## src/rtl/serial_adder_pkg.sv

```systemverilog
// Shared definitions for the bit-serial adder: FSM state encoding and default operand width.
package serial_adder_pkg;

  localparam int WIDTH_DEFAULT = 8;

  typedef enum logic [1:0] {
    ST_IDLE = 2'd0,
    ST_RUN  = 2'd1,
    ST_DONE = 2'd2
  } state_e;

endpackage

```

## src/rtl/bit_full_adder.sv

```systemverilog
// One-bit full-adder cell; the only arithmetic element of the serial adder.
module bit_full_adder (
  input  logic a,
  input  logic b,
  input  logic ci,
  output logic s,
  output logic co
);

  assign s  = a ^ b ^ ci;
  assign co = (a & b) | (a & ci) | (b & ci);

endmodule

```

## src/rtl/serial_adder.sv

```systemverilog
// Bit-serial adder: LSB-first, one bit per clock through a single full-adder cell,
// with a valid/ready handshake on both the operand and the result side.
module serial_adder
  import serial_adder_pkg::*;
#(
  parameter int WIDTH = WIDTH_DEFAULT
) (
  input  logic             clk,
  input  logic             rst,
  input  logic             in_valid,
  output logic             in_ready,
  input  logic [WIDTH-1:0] a,
  input  logic [WIDTH-1:0] b,
  input  logic             ci,
  output logic             out_valid,
  input  logic             out_ready,
  output logic [WIDTH-1:0] sum,
  output logic             co
);

  localparam int                CNT_W    = $clog2(WIDTH);
  localparam logic [CNT_W-1:0]  CNT_LAST = CNT_W'(WIDTH - 1);

  state_e           state_q, state_d;
  logic [WIDTH-1:0] a_q, a_d;
  logic [WIDTH-1:0] b_q, b_d;
  logic [WIDTH-1:0] res_q, res_d;
  logic             carry_q, carry_d;
  logic [CNT_W-1:0] cnt_q, cnt_d;
  logic             fa_s, fa_co;

  bit_full_adder u_fa (
    .a  (a_q[0]),
    .b  (b_q[0]),
    .ci (carry_q),
    .s  (fa_s),
    .co (fa_co)
  );

  always_comb begin
    state_d = state_q;
    a_d     = a_q;
    b_d     = b_q;
    res_d   = res_q;
    carry_d = carry_q;
    cnt_d   = cnt_q;
    case (state_q)
      ST_IDLE: begin
        if (in_valid) begin
          a_d     = a;
          b_d     = b;
          carry_d = ci;
          cnt_d   = '0;
          state_d = ST_RUN;
        end
      end
      ST_RUN: begin
        a_d     = a_q >> 1;
        b_d     = b_q >> 1;
        carry_d = fa_co;
        // Sum bits enter at the MSB so that after WIDTH shifts bit 0 sits at the LSB.
        res_d   = {fa_s, res_q[WIDTH-1:1]};
        if (cnt_q == CNT_LAST) begin
          state_d = ST_DONE;
        end else begin
          cnt_d = cnt_q + 1'b1;
        end
      end
      ST_DONE: begin
        if (out_ready) begin
          state_d = ST_IDLE;
        end
      end
      default: state_d = ST_IDLE;
    endcase
  end

  always_ff @(posedge clk or posedge rst) begin
    if (rst) begin
      state_q <= ST_IDLE;
      a_q     <= '0;
      b_q     <= '0;
      res_q   <= '0;
      carry_q <= 1'b0;
      cnt_q   <= '0;
    end else begin
      state_q <= state_d;
      a_q     <= a_d;
      b_q     <= b_d;
      res_q   <= res_d;
      carry_q <= carry_d;
      cnt_q   <= cnt_d;
    end
  end

  // The carry flop holds bit WIDTH of the sum once the last bit has been added.
  assign in_ready  = (state_q == ST_IDLE);
  assign out_valid = (state_q == ST_DONE);
  assign sum       = res_q;
  assign co        = carry_q;

endmodule
```

## config.mk

```make
export PLATFORM = asap7
export DESIGN_NAME = serial_adder
export DESIGN_NICKNAME = d
export VERILOG_FILES = /design/src/rtl/serial_adder_pkg.sv /design/src/rtl/bit_full_adder.sv /design/src/rtl/serial_adder.sv
export SDC_FILE = /design/constraint.sdc
export NUM_CORES = 1
export LEC_CHECK = 0
export BUFFER_PORTS_ARGS = -buffer_cell BUFx3_ASAP7_75t_R
export CORE_MARGIN = 1
export CORE_UTILIZATION = 35
export CORNER = TC
export CTS_BUF_LIST = BUFx4_ASAP7_75t_R BUFx8_ASAP7_75t_R
export CTS_CLUSTER_DIAMETER = 20
export DETAILED_ROUTE_END_ITERATION = 10
export PLACE_DENSITY_LB_ADDON = 0.05
export RECOVER_POWER = 50
export SYNTH_ARGS = -nofsm -noshare
export SYNTH_HDL_FRONTEND = slang
export SYNTH_HIERARCHICAL = 1
export SYNTH_MINIMUM_KEEP_SIZE = 0
export SYNTH_SLANG_ARGS = --single-unit
```

## constraint.sdc

```tcl
# times in ps, capacitances in fF
create_clock -name clk -period 200 [get_ports clk]
set_clock_uncertainty 10 [all_clocks]
set_input_delay 10 -clock clk [delete_from_list [all_inputs] [get_ports clk]]
set_output_delay 10 -clock clk [all_outputs]
set_load 0.5 [all_outputs]
```

# [After elaboration in Yosys (flattened, before gate mapping)]
# Index checks and enable logic that the tools add are counted.
[word_totals] n_memories=0 out_inout_bits=11 register_bits=30 wordCells=39 ram_bits=0 latch_bits=0 mem_bits_ro=0 in_bits=21
[op_classes] n_lt_le_gt_ge=0 div_mod_pow=0 mux=13 reduce_logical=5 n_eq_ne=7 n_bitwise=7 n_mul=0 n_addsub=1 n_shift=0
[op_table] operator="$pmux 8 s2" n=2
[op_table] operator="$mux 8" n=2
[op_table] operator="$mux 2" n=3
[op_table] operator="$mux 3" n=2
[op_table] operator="$ne 2x2->1 const B" n=3
[op_table] operator="$pmux 2 s3" n=1
[op_table] operator="$pmux 3 s2" n=1
[op_table] operator="$reduce_and 3->1" n=2
[op_table] operator="$add 3x1->3 const B" n=1
[op_table] operator="$and 1x1->1" n=3
[op_table] operator="$eq 3x3->1 const B" n=1
[op_table] operator="$eq 2x1->1 const B" n=1
[op_table] operator="$eq 2x2->1 const B" n=1
[op_table] operator="$logic_not 2->1" n=1
[op_table] operator="$ne 2x1->1 const B" n=1
[op_table] operator="$or 1x1->1" n=2
[op_table] operator="$pmux 1 s2" n=1
[op_table] operator="$reduce_and 2->1" n=1
[op_table] operator="$reduce_bool 2->1" n=1
[op_table] operator="$xor 1x1->1" n=2
[op_table] operator="$mux 1" n=1

# [Longest topological paths before layout]
# Gate-level depths: netlist of the first run.
[logic_depth] ltp_word=4 depth_mapped=5 ltp_nobuf=5

# [Hierarchy]
# Netlist of the first run, hierarchy kept.
[modules_own_cells] module="serial_adder" cells_each=156 instances=1 area_each_um2=22.657 seq_area_each_um2=11.372
[modules_own_cells] module="bit_full_adder" cells_each=3 instances=1 area_each_um2=0.350 seq_area_each_um2=0.000

# [Least setup slack after synthesis of the first run]
# OpenSTA, ideal clock, no wires.
[synth_timing] kind="flip-flop to flip-flop" from="register carry_q (netlist: co)" to="register res_q[7] (netlist: sum[7])" slack_ps=-10.3 path_stages_with_launch=6 n_path_buf=0 setup_ps=18.8 t_arrival_ps=181.5 synth_period_minus_slack_ps=210.3 t_required_ps=171.2 cell_sequence="DFFASRHQNx1 -> INVx1 -> FAx1 -> INVx3 -> OR3x1 -> OA21x2"
[synth_via] elab_chain_len=1
[synth_rtl] element="start: declaration" line="serial_adder.sv:28" text="logic carry_q, carry_d;"
[synth_rtl] element="start signal: assignment" line="serial_adder.sv:91" text="carry_q <= carry_d;"
[synth_rtl] element="$xor 1x1->1" line="bit_full_adder.sv:10" text="assign s = a ^ b ^ ci;"
[synth_rtl] element="net fa_s" line="serial_adder.sv:30" text="logic fa_s, fa_co;"
[synth_rtl] element="end signal: assignment" line="serial_adder.sv:90" text="res_q <= res_d;"
[synth_rtl] element="end: declaration" line="serial_adder.sv:27" text="logic [WIDTH-1:0] res_q, res_d;"
# The timed path passes the listed nets, and every way through them passes these cells.
# A chain may end at the register's enable or synchronous reset.

# [Worst setup path in the final report of the first run]
[layout_timing] from="register state_q[1]" to="output port out_valid"
[layout_via] elab_chain_len=1
[layout_rtl] element="start: declaration" line="serial_adder.sv:24" text="state_e state_q, state_d;"
[layout_rtl] element="start signal: assignment" line="serial_adder.sv:87" text="state_q <= state_d;"
[layout_rtl] element="$eq 2x2->1" line="serial_adder.sv:98" text="assign out_valid = (state_q == ST_DONE);"
[layout_rtl] element="end: declaration" line="serial_adder.sv:15" text="output logic out_valid,"
# No other way between the ends.

==> flow_metrics.tcl, run 1 <==
set metrics [dict create \
    cts_root_buf "BUFx4" \
    die_x_um 10.11 \
    most-common-layout-cells "BUFx3 (44), DFFASRHQNx1 (30), TIEHIx1 (30)" \
    first_global_vias 1913 \
    synth_cells 159 \
    place_inst 282 \
    p_leak_nw 26.59 \
    ant_nets 0 \
    crit_type "register to primary output" \
    grt_max_degree 31 \
    power_w 0.001107 \
    synthesis.area_sq_um 23.01 \
    grt_overflow_total 0 \
    holdPathStages 4 \
    cpMostUsedCell "BUFx6f" \
    power_density_mw_per_mm2 31940 \
    num_antenna_cells 0 \
    maxSlewHeadroom_pct 57.22 \
    final_max_slew_viol_count 0 \
    final_util_pct 55.03 \
    min_to "b_q[7]" \
    final_common_cell "BUFx3" \
    ys_seq_area_share_pct 49.43 \
    run_status "finished, violations left" \
    die_area_sq_um 102.2 \
    place_area_sq_um 29.22 \
    wl_um 526 \
    clock.fmax_ghz 4.471 \
    r2r_cells 5 \
    drcViolationCount 0 \
    via_count 1981 \
    crit_arrival_ps 204 \
    violations "setup timing" \
    grt_pass1_wl_um 884 \
    reg2reg_slack_ps -14 \
    end_kind "primary output" \
    numPortBuffers 31 \
    finalNonFillerCells 332 \
    post_drt_wl_per_cell_um 1.584 \
    clk_latency_ps 54 \
    ctsLongestPathBuffers 2 \
    critPathMaxFanout 3 \
    finalHoldViolCount 0 \
    r2r_start "state_q[0]" \
    synth.distinct_cells 23 \
    area_growth_pct 50.70 \
    setup_viol 30 \
    track_usage_pct 6.825 \
    initial_core_util_pct 36.52 \
    htreeDepth 2 \
    fin_area_sq_um 34.67 \
    hold_path.class "input port to register" \
    ir_drop_mv 7.104 \
    nets 295 \
    ios 32 \
    numCtsBuffers 5 \
    drive_gt1_share_pct 44.89 \
    gp_congestion 0.5310 \
    cts_tree "built" \
    start_kind "register" \
    coreArea_sq_um 63.00 \
    routed_via_density 5.967 \
    required_ps 180 \
    clk_pin_slew_ps 20 \
    hp-start "b[7]" \
    worst_pin_slew_ps 136.9 \
    die_y_um 10.11 \
    maxCapViolCount 0 \
    synth_area_per_cell_sq_um 0.1447 \
    rows 29 \
    crit_path_max_incr_delay_ps 64 \
    first_pass_iters 4 \
    crit_slowest_cell "DFFASRHQNx1" \
    post-route-period-util_pct 111.8 \
    drt_iter0_markers 76 \
    rsz0062_at_grt "yes" \
    layout_setup_ws_ps -23.64 \
    cts_num_sinks 30 \
    crit_chain "BUFx3 > INVx2 > BUFx6f > AND2x4 > BUFx6f" \
    synth-seq-cells 30 \
    period_needed_ps 223.6 \
    final.setup.tns_ps -324.2 \
    yosysWarnings 33 \
    dp_hpwl_um 335.2 \
    r2r_end "a_q[2]" \
]
[how the worst max path moves through the flow]
stage                          start         to  slack [ps]  depth (start not counted)
after CTS                 state_q[1]  out_valid         -24                          5
final                     state_q[1]  out_valid         -24                          5
after detailed placement      a_q[0]     sum[7]         -13                          5
after global routing      state_q[1]  out_valid         -31                          5
after floorplan                   co     sum[7]          -8                          5
after global placement        b_q[0]     sum[7]         -12                          5
[cell type report]
| class | instances | area, sq um |
|---|---|---|
| tie | 30 | 1.312 |
| tap | 58 | 1.691 |
| fill | 340 | 28.33 |
| inverter | 35 | 1.706 |
| sequential | 30 | 11.37 |
| clock inverter | 1 | 0.05832 |
| clock buffer | 7 | 0.7873 |
| multi-input combinational | 85 | 9.623 |
| timing repair buffer | 86 | 8.121 |
[cells by family after synthesis]
| group | Yosys count | synth area share (%) |
|---|---|---|
| compound gates | 49 | 25.73 |
| fa+ha+maj | 1 | 0.8872 |
| buf+inv | 45 | 10.84 |
| flops | 30 | 49.43 |
| other cells | 1 | 0.1901 |
| simple gates | 33 | 12.93 |
[metal layers]
layer / vias to the layer above / routed length, um / global-route usage (%)
M7: - / 0 / 0
M5: 0 / 19 / 2.198
M2: 1102 / 216 / 15.65
M3: 103 / 248 / 13.25
M4: 26 / 41 / 2.311
M1: 750 / - / -
M6: 0 / 0 / 0
[worst max-delay path: cells and delay by family, from the launching register on]
kind          cells  cell delay (ps)
flops             1               64
buf+inv           4               66
simple gates      1               19
[power by group]
part           total (W)  internal (W)  switching [W]  leakage (nW)
logic           0.000657      0.000381       0.000276          20.5
clock network   0.000134     0.0000717      0.0000625          1.01
registers       0.000316      0.000279      0.0000378          5.12
[through the flow]
step                setup slack (ps)  hold WS, ps
finish                        -23.64        1.098
global route                  -30.93      0.03916
CTS                           -23.64       0.5089
detailed placement            -13.10        26.50
global placement              -12.18        26.34
floorplan                     -8.410        10.09
[sequential cells by signal, indices dropped and copies added (netlist names)]
signal	cells
co	1
sum	8
b_q	8
cnt_q	3
a_q	8
state_q	2
[repair_timing]
action	CTS	global route
endpoints found under the hold margin	48	0
pin swaps	6	6
gates cloned	4	0
hold buffers	26	0
gates resized for setup	29	4
setup buffers	10	2
endpoints found under the setup margin	25	31
[cell usage after synthesis]
cell type | instances | share of area (%)
AND2x2 | 4 | 1.5
AND2x4 | 1 | 0.63
AND3x1 | 15 | 5.7
AO21x1 | 7 | 2.7
AO221x1 | 11 | 7.0
AO22x1 | 15 | 8.6
AO32x1 | 4 | 2.0
AOI21x1 | 1 | 0.51
BUFx2 | 5 | 1.6
BUFx3 | 4 | 1.5
BUFx6f | 1 | 0.63
DFFASRHQNx1 | 30 | 49
FAx1 | 1 | 0.89
INVx1 | 30 | 5.7
INVx2 | 3 | 0.76
INVx3 | 2 | 0.63
NOR2x1 | 3 | 1.1
OA211x2 | 1 | 0.51
OA21x2 | 9 | 4.0
OAI21x1 | 1 | 0.51
OR3x1 | 8 | 3.0
OR4x1 | 2 | 0.89
TIEHIx1 | 1 | 0.19
No activity file was read; power rests on OpenSTA's default activity.
==> run 2: changes to the inputs <==
--- a/config.mk
+++ b/config.mk
@@ -6,7 +6,7 @@
 export NUM_CORES = 1
 export LEC_CHECK = 0
 export BUFFER_PORTS_ARGS = -buffer_cell BUFx3_ASAP7_75t_R
-export CORE_MARGIN = 1
+export CORE_MARGIN = 2
 export CORE_UTILIZATION = 35
 export CORNER = TC
 export CTS_BUF_LIST = BUFx4_ASAP7_75t_R BUFx8_ASAP7_75t_R
==> constraint.sdc (replaced) <==
# times in ps, capacitances in fF
create_clock -name clk -period 266 [get_ports clk]
set_clock_uncertainty 10 [all_clocks]
set_input_delay 13.3 -clock clk [delete_from_list [all_inputs] [get_ports clk]]
set_output_delay 13.3 -clock clk [all_outputs]
set_load 0.5 [all_outputs]
==> run 2 against run 1 <==
Compared with the run above:
- the flow now finishes without violations
- cell area fell by 11%
- critical path type unchanged
- critical path depth is 2 lower
- combinational power shrank 45%
- largest power group unchanged
- via count is 7.2% lower
- non-clock buffer count fell by 25
==> flow_metrics.tcl, run 2 (synthesis results as in run 1) <==
set metrics [dict create \
    coreArea_sq_um 63.00 \
    drt_iter0_markers 73 \
    critPathBufInv 2 \
    gp_congestion 0.5506 \
    p_leak_nw 19.67 \
    numCtsBuffers 5 \
    end_kind "primary output" \
    worst_pin_slew_ps 132.3 \
    place_area_sq_um 28.23 \
    fill_cells 344 \
    cts_resized 0 \
    drive_gt1_share_pct 35.77 \
    clock.fmax_ghz 4.265 \
    final.setup.tns_ps 0 \
    cp_top_family "flip-flops" \
    num_antenna_cells 0 \
    final_common_cell "BUFx2" \
    rows 29 \
    fin_area_sq_um 30.73 \
    most-common-layout-cells "BUFx2 (33), INVx1 (30), DFFASRHQNx1 (30), TIEHIx1 (30), BUFx3 (27)" \
    hold_path.class "input port to register" \
    dp_hpwl_um 346.8 \
    maxSlewHeadroom_pct 58.65 \
    track_usage_pct 4.388 \
    run_status "finished, final reports clean" \
    grt_overflow_total 0 \
    maxCapViolCount 0 \
    die_area_sq_um 146.6 \
    clk_pin_slew_ps 18 \
    first_pass_iters 2 \
    area_growth_pct 33.59 \
    grt_max_degree 31 \
    clk_latency_ps 53 \
    cts_num_sinks 30 \
    power_density_mw_per_mm2 22390 \
    ios 32 \
    critPathMaxFanout 21 \
    nets 268 \
    post-route-period-util_pct 88.14 \
    place_ws_ps 43.04 \
    htreeDepth 2 \
    layout_setup_ws_ps 31.55 \
    wl_um 509 \
    cpMostUsedCell "BUFx3" \
    crit_type "register to primary output" \
    initial_core_util_pct 36.52 \
    first_global_vias 1693 \
    power_w 0.0006882 \
    grt_pass1_wl_um 848 \
    cts_tree "built" \
    crit_slowest_cell "DFFASRHQNx1" \
    required_ps 243 \
    crit_path_max_incr_delay_ps 65 \
    cts_root_buf "BUFx4" \
    die_y_um 12.11 \
    post_drt_wl_per_cell_um 1.674 \
    numPortBuffers 31 \
    period_needed_ps 234.4 \
    setup_viol 0 \
    final_max_slew_viol_count 0 \
    ir_drop_mv 3.791 \
    finalHoldViolCount 0 \
    die_x_um 12.11 \
    crit_arrival_ps 211 \
    routed_via_density 6.046 \
    crit_chain "BUFx3 > AND2x2 > BUFx3" \
    ctsLongestPathBuffers 2 \
    drcViolationCount 0 \
    ant_nets 0 \
    start_kind "register" \
    via_count 1838 \
    rsz0062_at_grt "no" \
]
-- run 2: changes by cell type in the layout (fill, tap and decap cells not counted), sizes merged --
cell and change:
AND2 -2, BUF -25, INV -1
-- run 2: report_power, final --
part | internal, W | switching (W)
logic | 0.000184 | 0.000178
registers | 0.000210 | 0.0000265
clock network | 0.0000471 | 0.0000427
total | 0.000441 | 0.000247
-- run 2: repair_timing --
item                                    4_1_cts  5_1_grt
endpoints found under the setup margin        0        0
hold buffers                                 26        0
setup buffers                                 0        0
hold endpoints to repair                     48        0
-- run 2: path summary, 6_finish.rpt --
kind	from	to	slack, ps	cells after the start
max	state_q[1]	in_ready	32	3
min	out_ready	state_q[1]	3	5
max reg2reg	b_q[0]	sum[7]	39	5
min reg2reg	a_q[3]	a_q[3]	58	2
max in group asynchronous	rst	b_q[4]	189	5
min in group asynchronous	rst	sum[1]	28	5
-- run 2: area by class of cell --
type                    instances  area [sq um]  area share (%)
flip-flops and latches         30         11.37           37.00
multi-input cells              83         9.098           29.60
repair buffers                 61         4.913           15.99
well taps                      58         1.691           5.503
inverters                      35         1.633           5.313
tie cells                      30         1.312           4.269
clock buffers                   7        0.7144           2.324
-- run 2: worst register-to-register path, stage by stage, from the launching register on --
cell and delay, ps:
DFFASRHQNx1 58, INVx1 23, FAx1 69, INVx3 13
OR3x1 17, OA21x2 21
-- run 2: routing by layer --
layer  vias up  wire, um  global-route usage [%]
M3         107       241                   8.407
M6           0         0                       0
M5           0        18                   1.488
M7           -         0                       0
M2        1012       210                   9.697
M1         693         -                       -
M4          26        39                   1.825
-- run 2: per-stage QoR --
step	hold slack [ps]	instances	util, %
global placement	29.09	271	44.80
detailed placement	30.10	271	44.80
CTS	1.962	304	48.95
floorplan	13.39	188	-
global route	2.624	304	48.79
finish	3.467	304	48.79
==> run 3: changes to the inputs <==
==> constraint.sdc (replaced) <==
# times in ps, capacitances in fF
create_clock -name clk -period 266 [get_ports clk]
set_clock_uncertainty 10 [all_clocks]
set_input_delay 53.2 -clock clk [delete_from_list [all_inputs] [get_ports clk]]
set_output_delay 53.2 -clock clk [all_outputs]
set_load 0.5 [all_outputs]
==> run 3 against run 2 <==
Compared with the run above:
- sequential share of layout area rose by 1.7 points
- cell area is 4.4% lower
- first-iteration DRC count is 53% higher
- die area unchanged
- clock power about the same
- sequential cell count is the same
- critical path type unchanged
- largest cell class unchanged
==> flow_metrics.tcl, run 3 (synthesis results as in run 1) <==
set metrics [dict create \
    num_antenna_cells 0 \
    track_usage_pct 4.229 \
    place_ws_ps 41.98 \
    post-route-period-util_pct 97.11 \
    cts_root_buf "BUFx4" \
    rows 29 \
    wl_m4_um 47 \
    area_growth_pct 27.69 \
    gp_congestion 0.5443 \
    postCtsHoldBufs 0 \
    critPathBufInv 2 \
    maxSlewHeadroom_pct 57.40 \
    clock.fmax_ghz 3.871 \
    post_drt_wl_per_cell_um 1.827 \
    die_area_sq_um 146.6 \
    required_ps 203 \
    finalHoldViolCount 0 \
    clk_pin_slew_ps 19 \
    ios 32 \
    ant_nets 0 \
    crit_type "register to primary output" \
    maxCapViolCount 0 \
    routed_via_density 6.173 \
    drcViolationCount 0 \
    wl_m2_um 199 \
    critPathMaxFanout 10 \
    crit_arrival_ps 195 \
    crit_path_max_incr_delay_ps 74 \
    dp_hpwl_um 347.4 \
    most-common-layout-cells "BUFx3 (34), INVx1 (30), DFFASRHQNx1 (30), TIEHIx1 (30)" \
    clk_latency_ps 53 \
    die_y_um 12.11 \
    rsz0062_at_grt "no" \
    multi_input_area_sq_um 9.098 \
    seq_area_sq_um 11.37 \
    m3_length_um 247 \
    hold_path.class "input port to register" \
    end_kind "primary output" \
    run_status "finished, final reports clean" \
    initial_core_util_pct 36.52 \
    layout_setup_ws_ps 7.675 \
    drive_gt1_share_pct 29.78 \
    p_leak_nw 18.85 \
    die_x_um 12.11 \
    drt_iter0_markers 112 \
    crit_slowest_cell "DFFASRHQNx1" \
    nets 247 \
    fill_cells 345 \
    htreeDepth 2 \
    cp_top_family "flip-flops" \
    cts_num_sinks 30 \
    start_kind "register" \
    final_max_slew_viol_count 0 \
    grt_pass1_wl_um 819 \
    via_count 1747 \
    period_needed_ps 258.3 \
    first_pass_iters 4 \
    ctsLongestPathBuffers 2 \
    crit_chain "BUFx6f > AND2x4 > BUFx3" \
    power_w 0.0007010 \
    ir_drop_mv 4.306 \
    coreArea_sq_um 63.00 \
    final_common_cell "BUFx3" \
    first_global_vias 1650 \
    power_density_mw_per_mm2 23860 \
    numPortBuffers 31 \
    setup_viol 0 \
    numCtsBuffers 5 \
    cts_tree "built" \
    grt_overflow_total 0 \
    wl_um 517 \
    grt_max_degree 31 \
    worst_pin_slew_ps 136.3 \
]
run 3: cell types whose count changed in the layout (fill, tap and decap cells not counted), sizes merged:
cell	delta
BUF	-21
run 3: path summary, 6_finish.rpt:
check                           startpoint        to  slack, ps  depth (start not counted)
worst min-delay path                  b[7]    b_q[7]         11                          2
worst max register to register  state_q[1]        co         37                          4
worst min register to register      b_q[7]    b_q[7]         59                          2
min in group asynchronous              rst    sum[0]         36                          3
max in group asynchronous              rst    b_q[3]        181                          3
worst max-delay path            state_q[1]  in_ready          8                          3
run 3: what timing repair did:
| action | CTS | global route |
|---|---|---|
| endpoints found under the setup margin | 2 | 2 |
| setup buffers | 1 | 2 |
| endpoints found under the hold margin | 0 | 0 |
| gates cloned | 1 | 0 |
| resized for setup | 0 | 2 |
run 3: power by group:
part | switching (W) | internal [W] | total [W]
clock | 0.0000429 | 0.0000471 | 0.0000900
sequential | 0.0000262 | 0.000210 | 0.000236
combinational | 0.000181 | 0.000194 | 0.000375
run 3: metal layers:
layer	up-vias	global-route usage (%)	share of wire (%)
M1	651	-	-
M2	959	9.113	38
M3	110	8.079	48
M4	27	1.879	9.1
M5	0	1.598	4.3
M6	0	0	0
M7	-	0	0
run 3: cell type report:
class / count / area share (%)
sequential: 30 / 38.71
multi-input combinational: 83 / 30.97
timing repair buffer: 40 / 12.11
tap: 58 / 5.757
inverter: 35 / 5.558
tie: 30 / 4.467
clock buffer: 7 / 2.432
run 3: per-stage QoR:
step | hold WS [ps] | util (%) | cells | TNS [ps] | instance area [sq um]
CTS | 10.00 | 46.33 | 281 | -0.1600 | 29.19
global placement | 58.20 | 44.94 | 272 | 0 | 28.31
finish | 11.43 | 46.63 | 283 | 0 | 29.38
detailed placement | 59.82 | 44.94 | 272 | 0 | 28.31
floorplan | 53.29 | - | 188 | 0 | 24.28
global route | 8.790 | 46.63 | 283 | 0 | 29.38
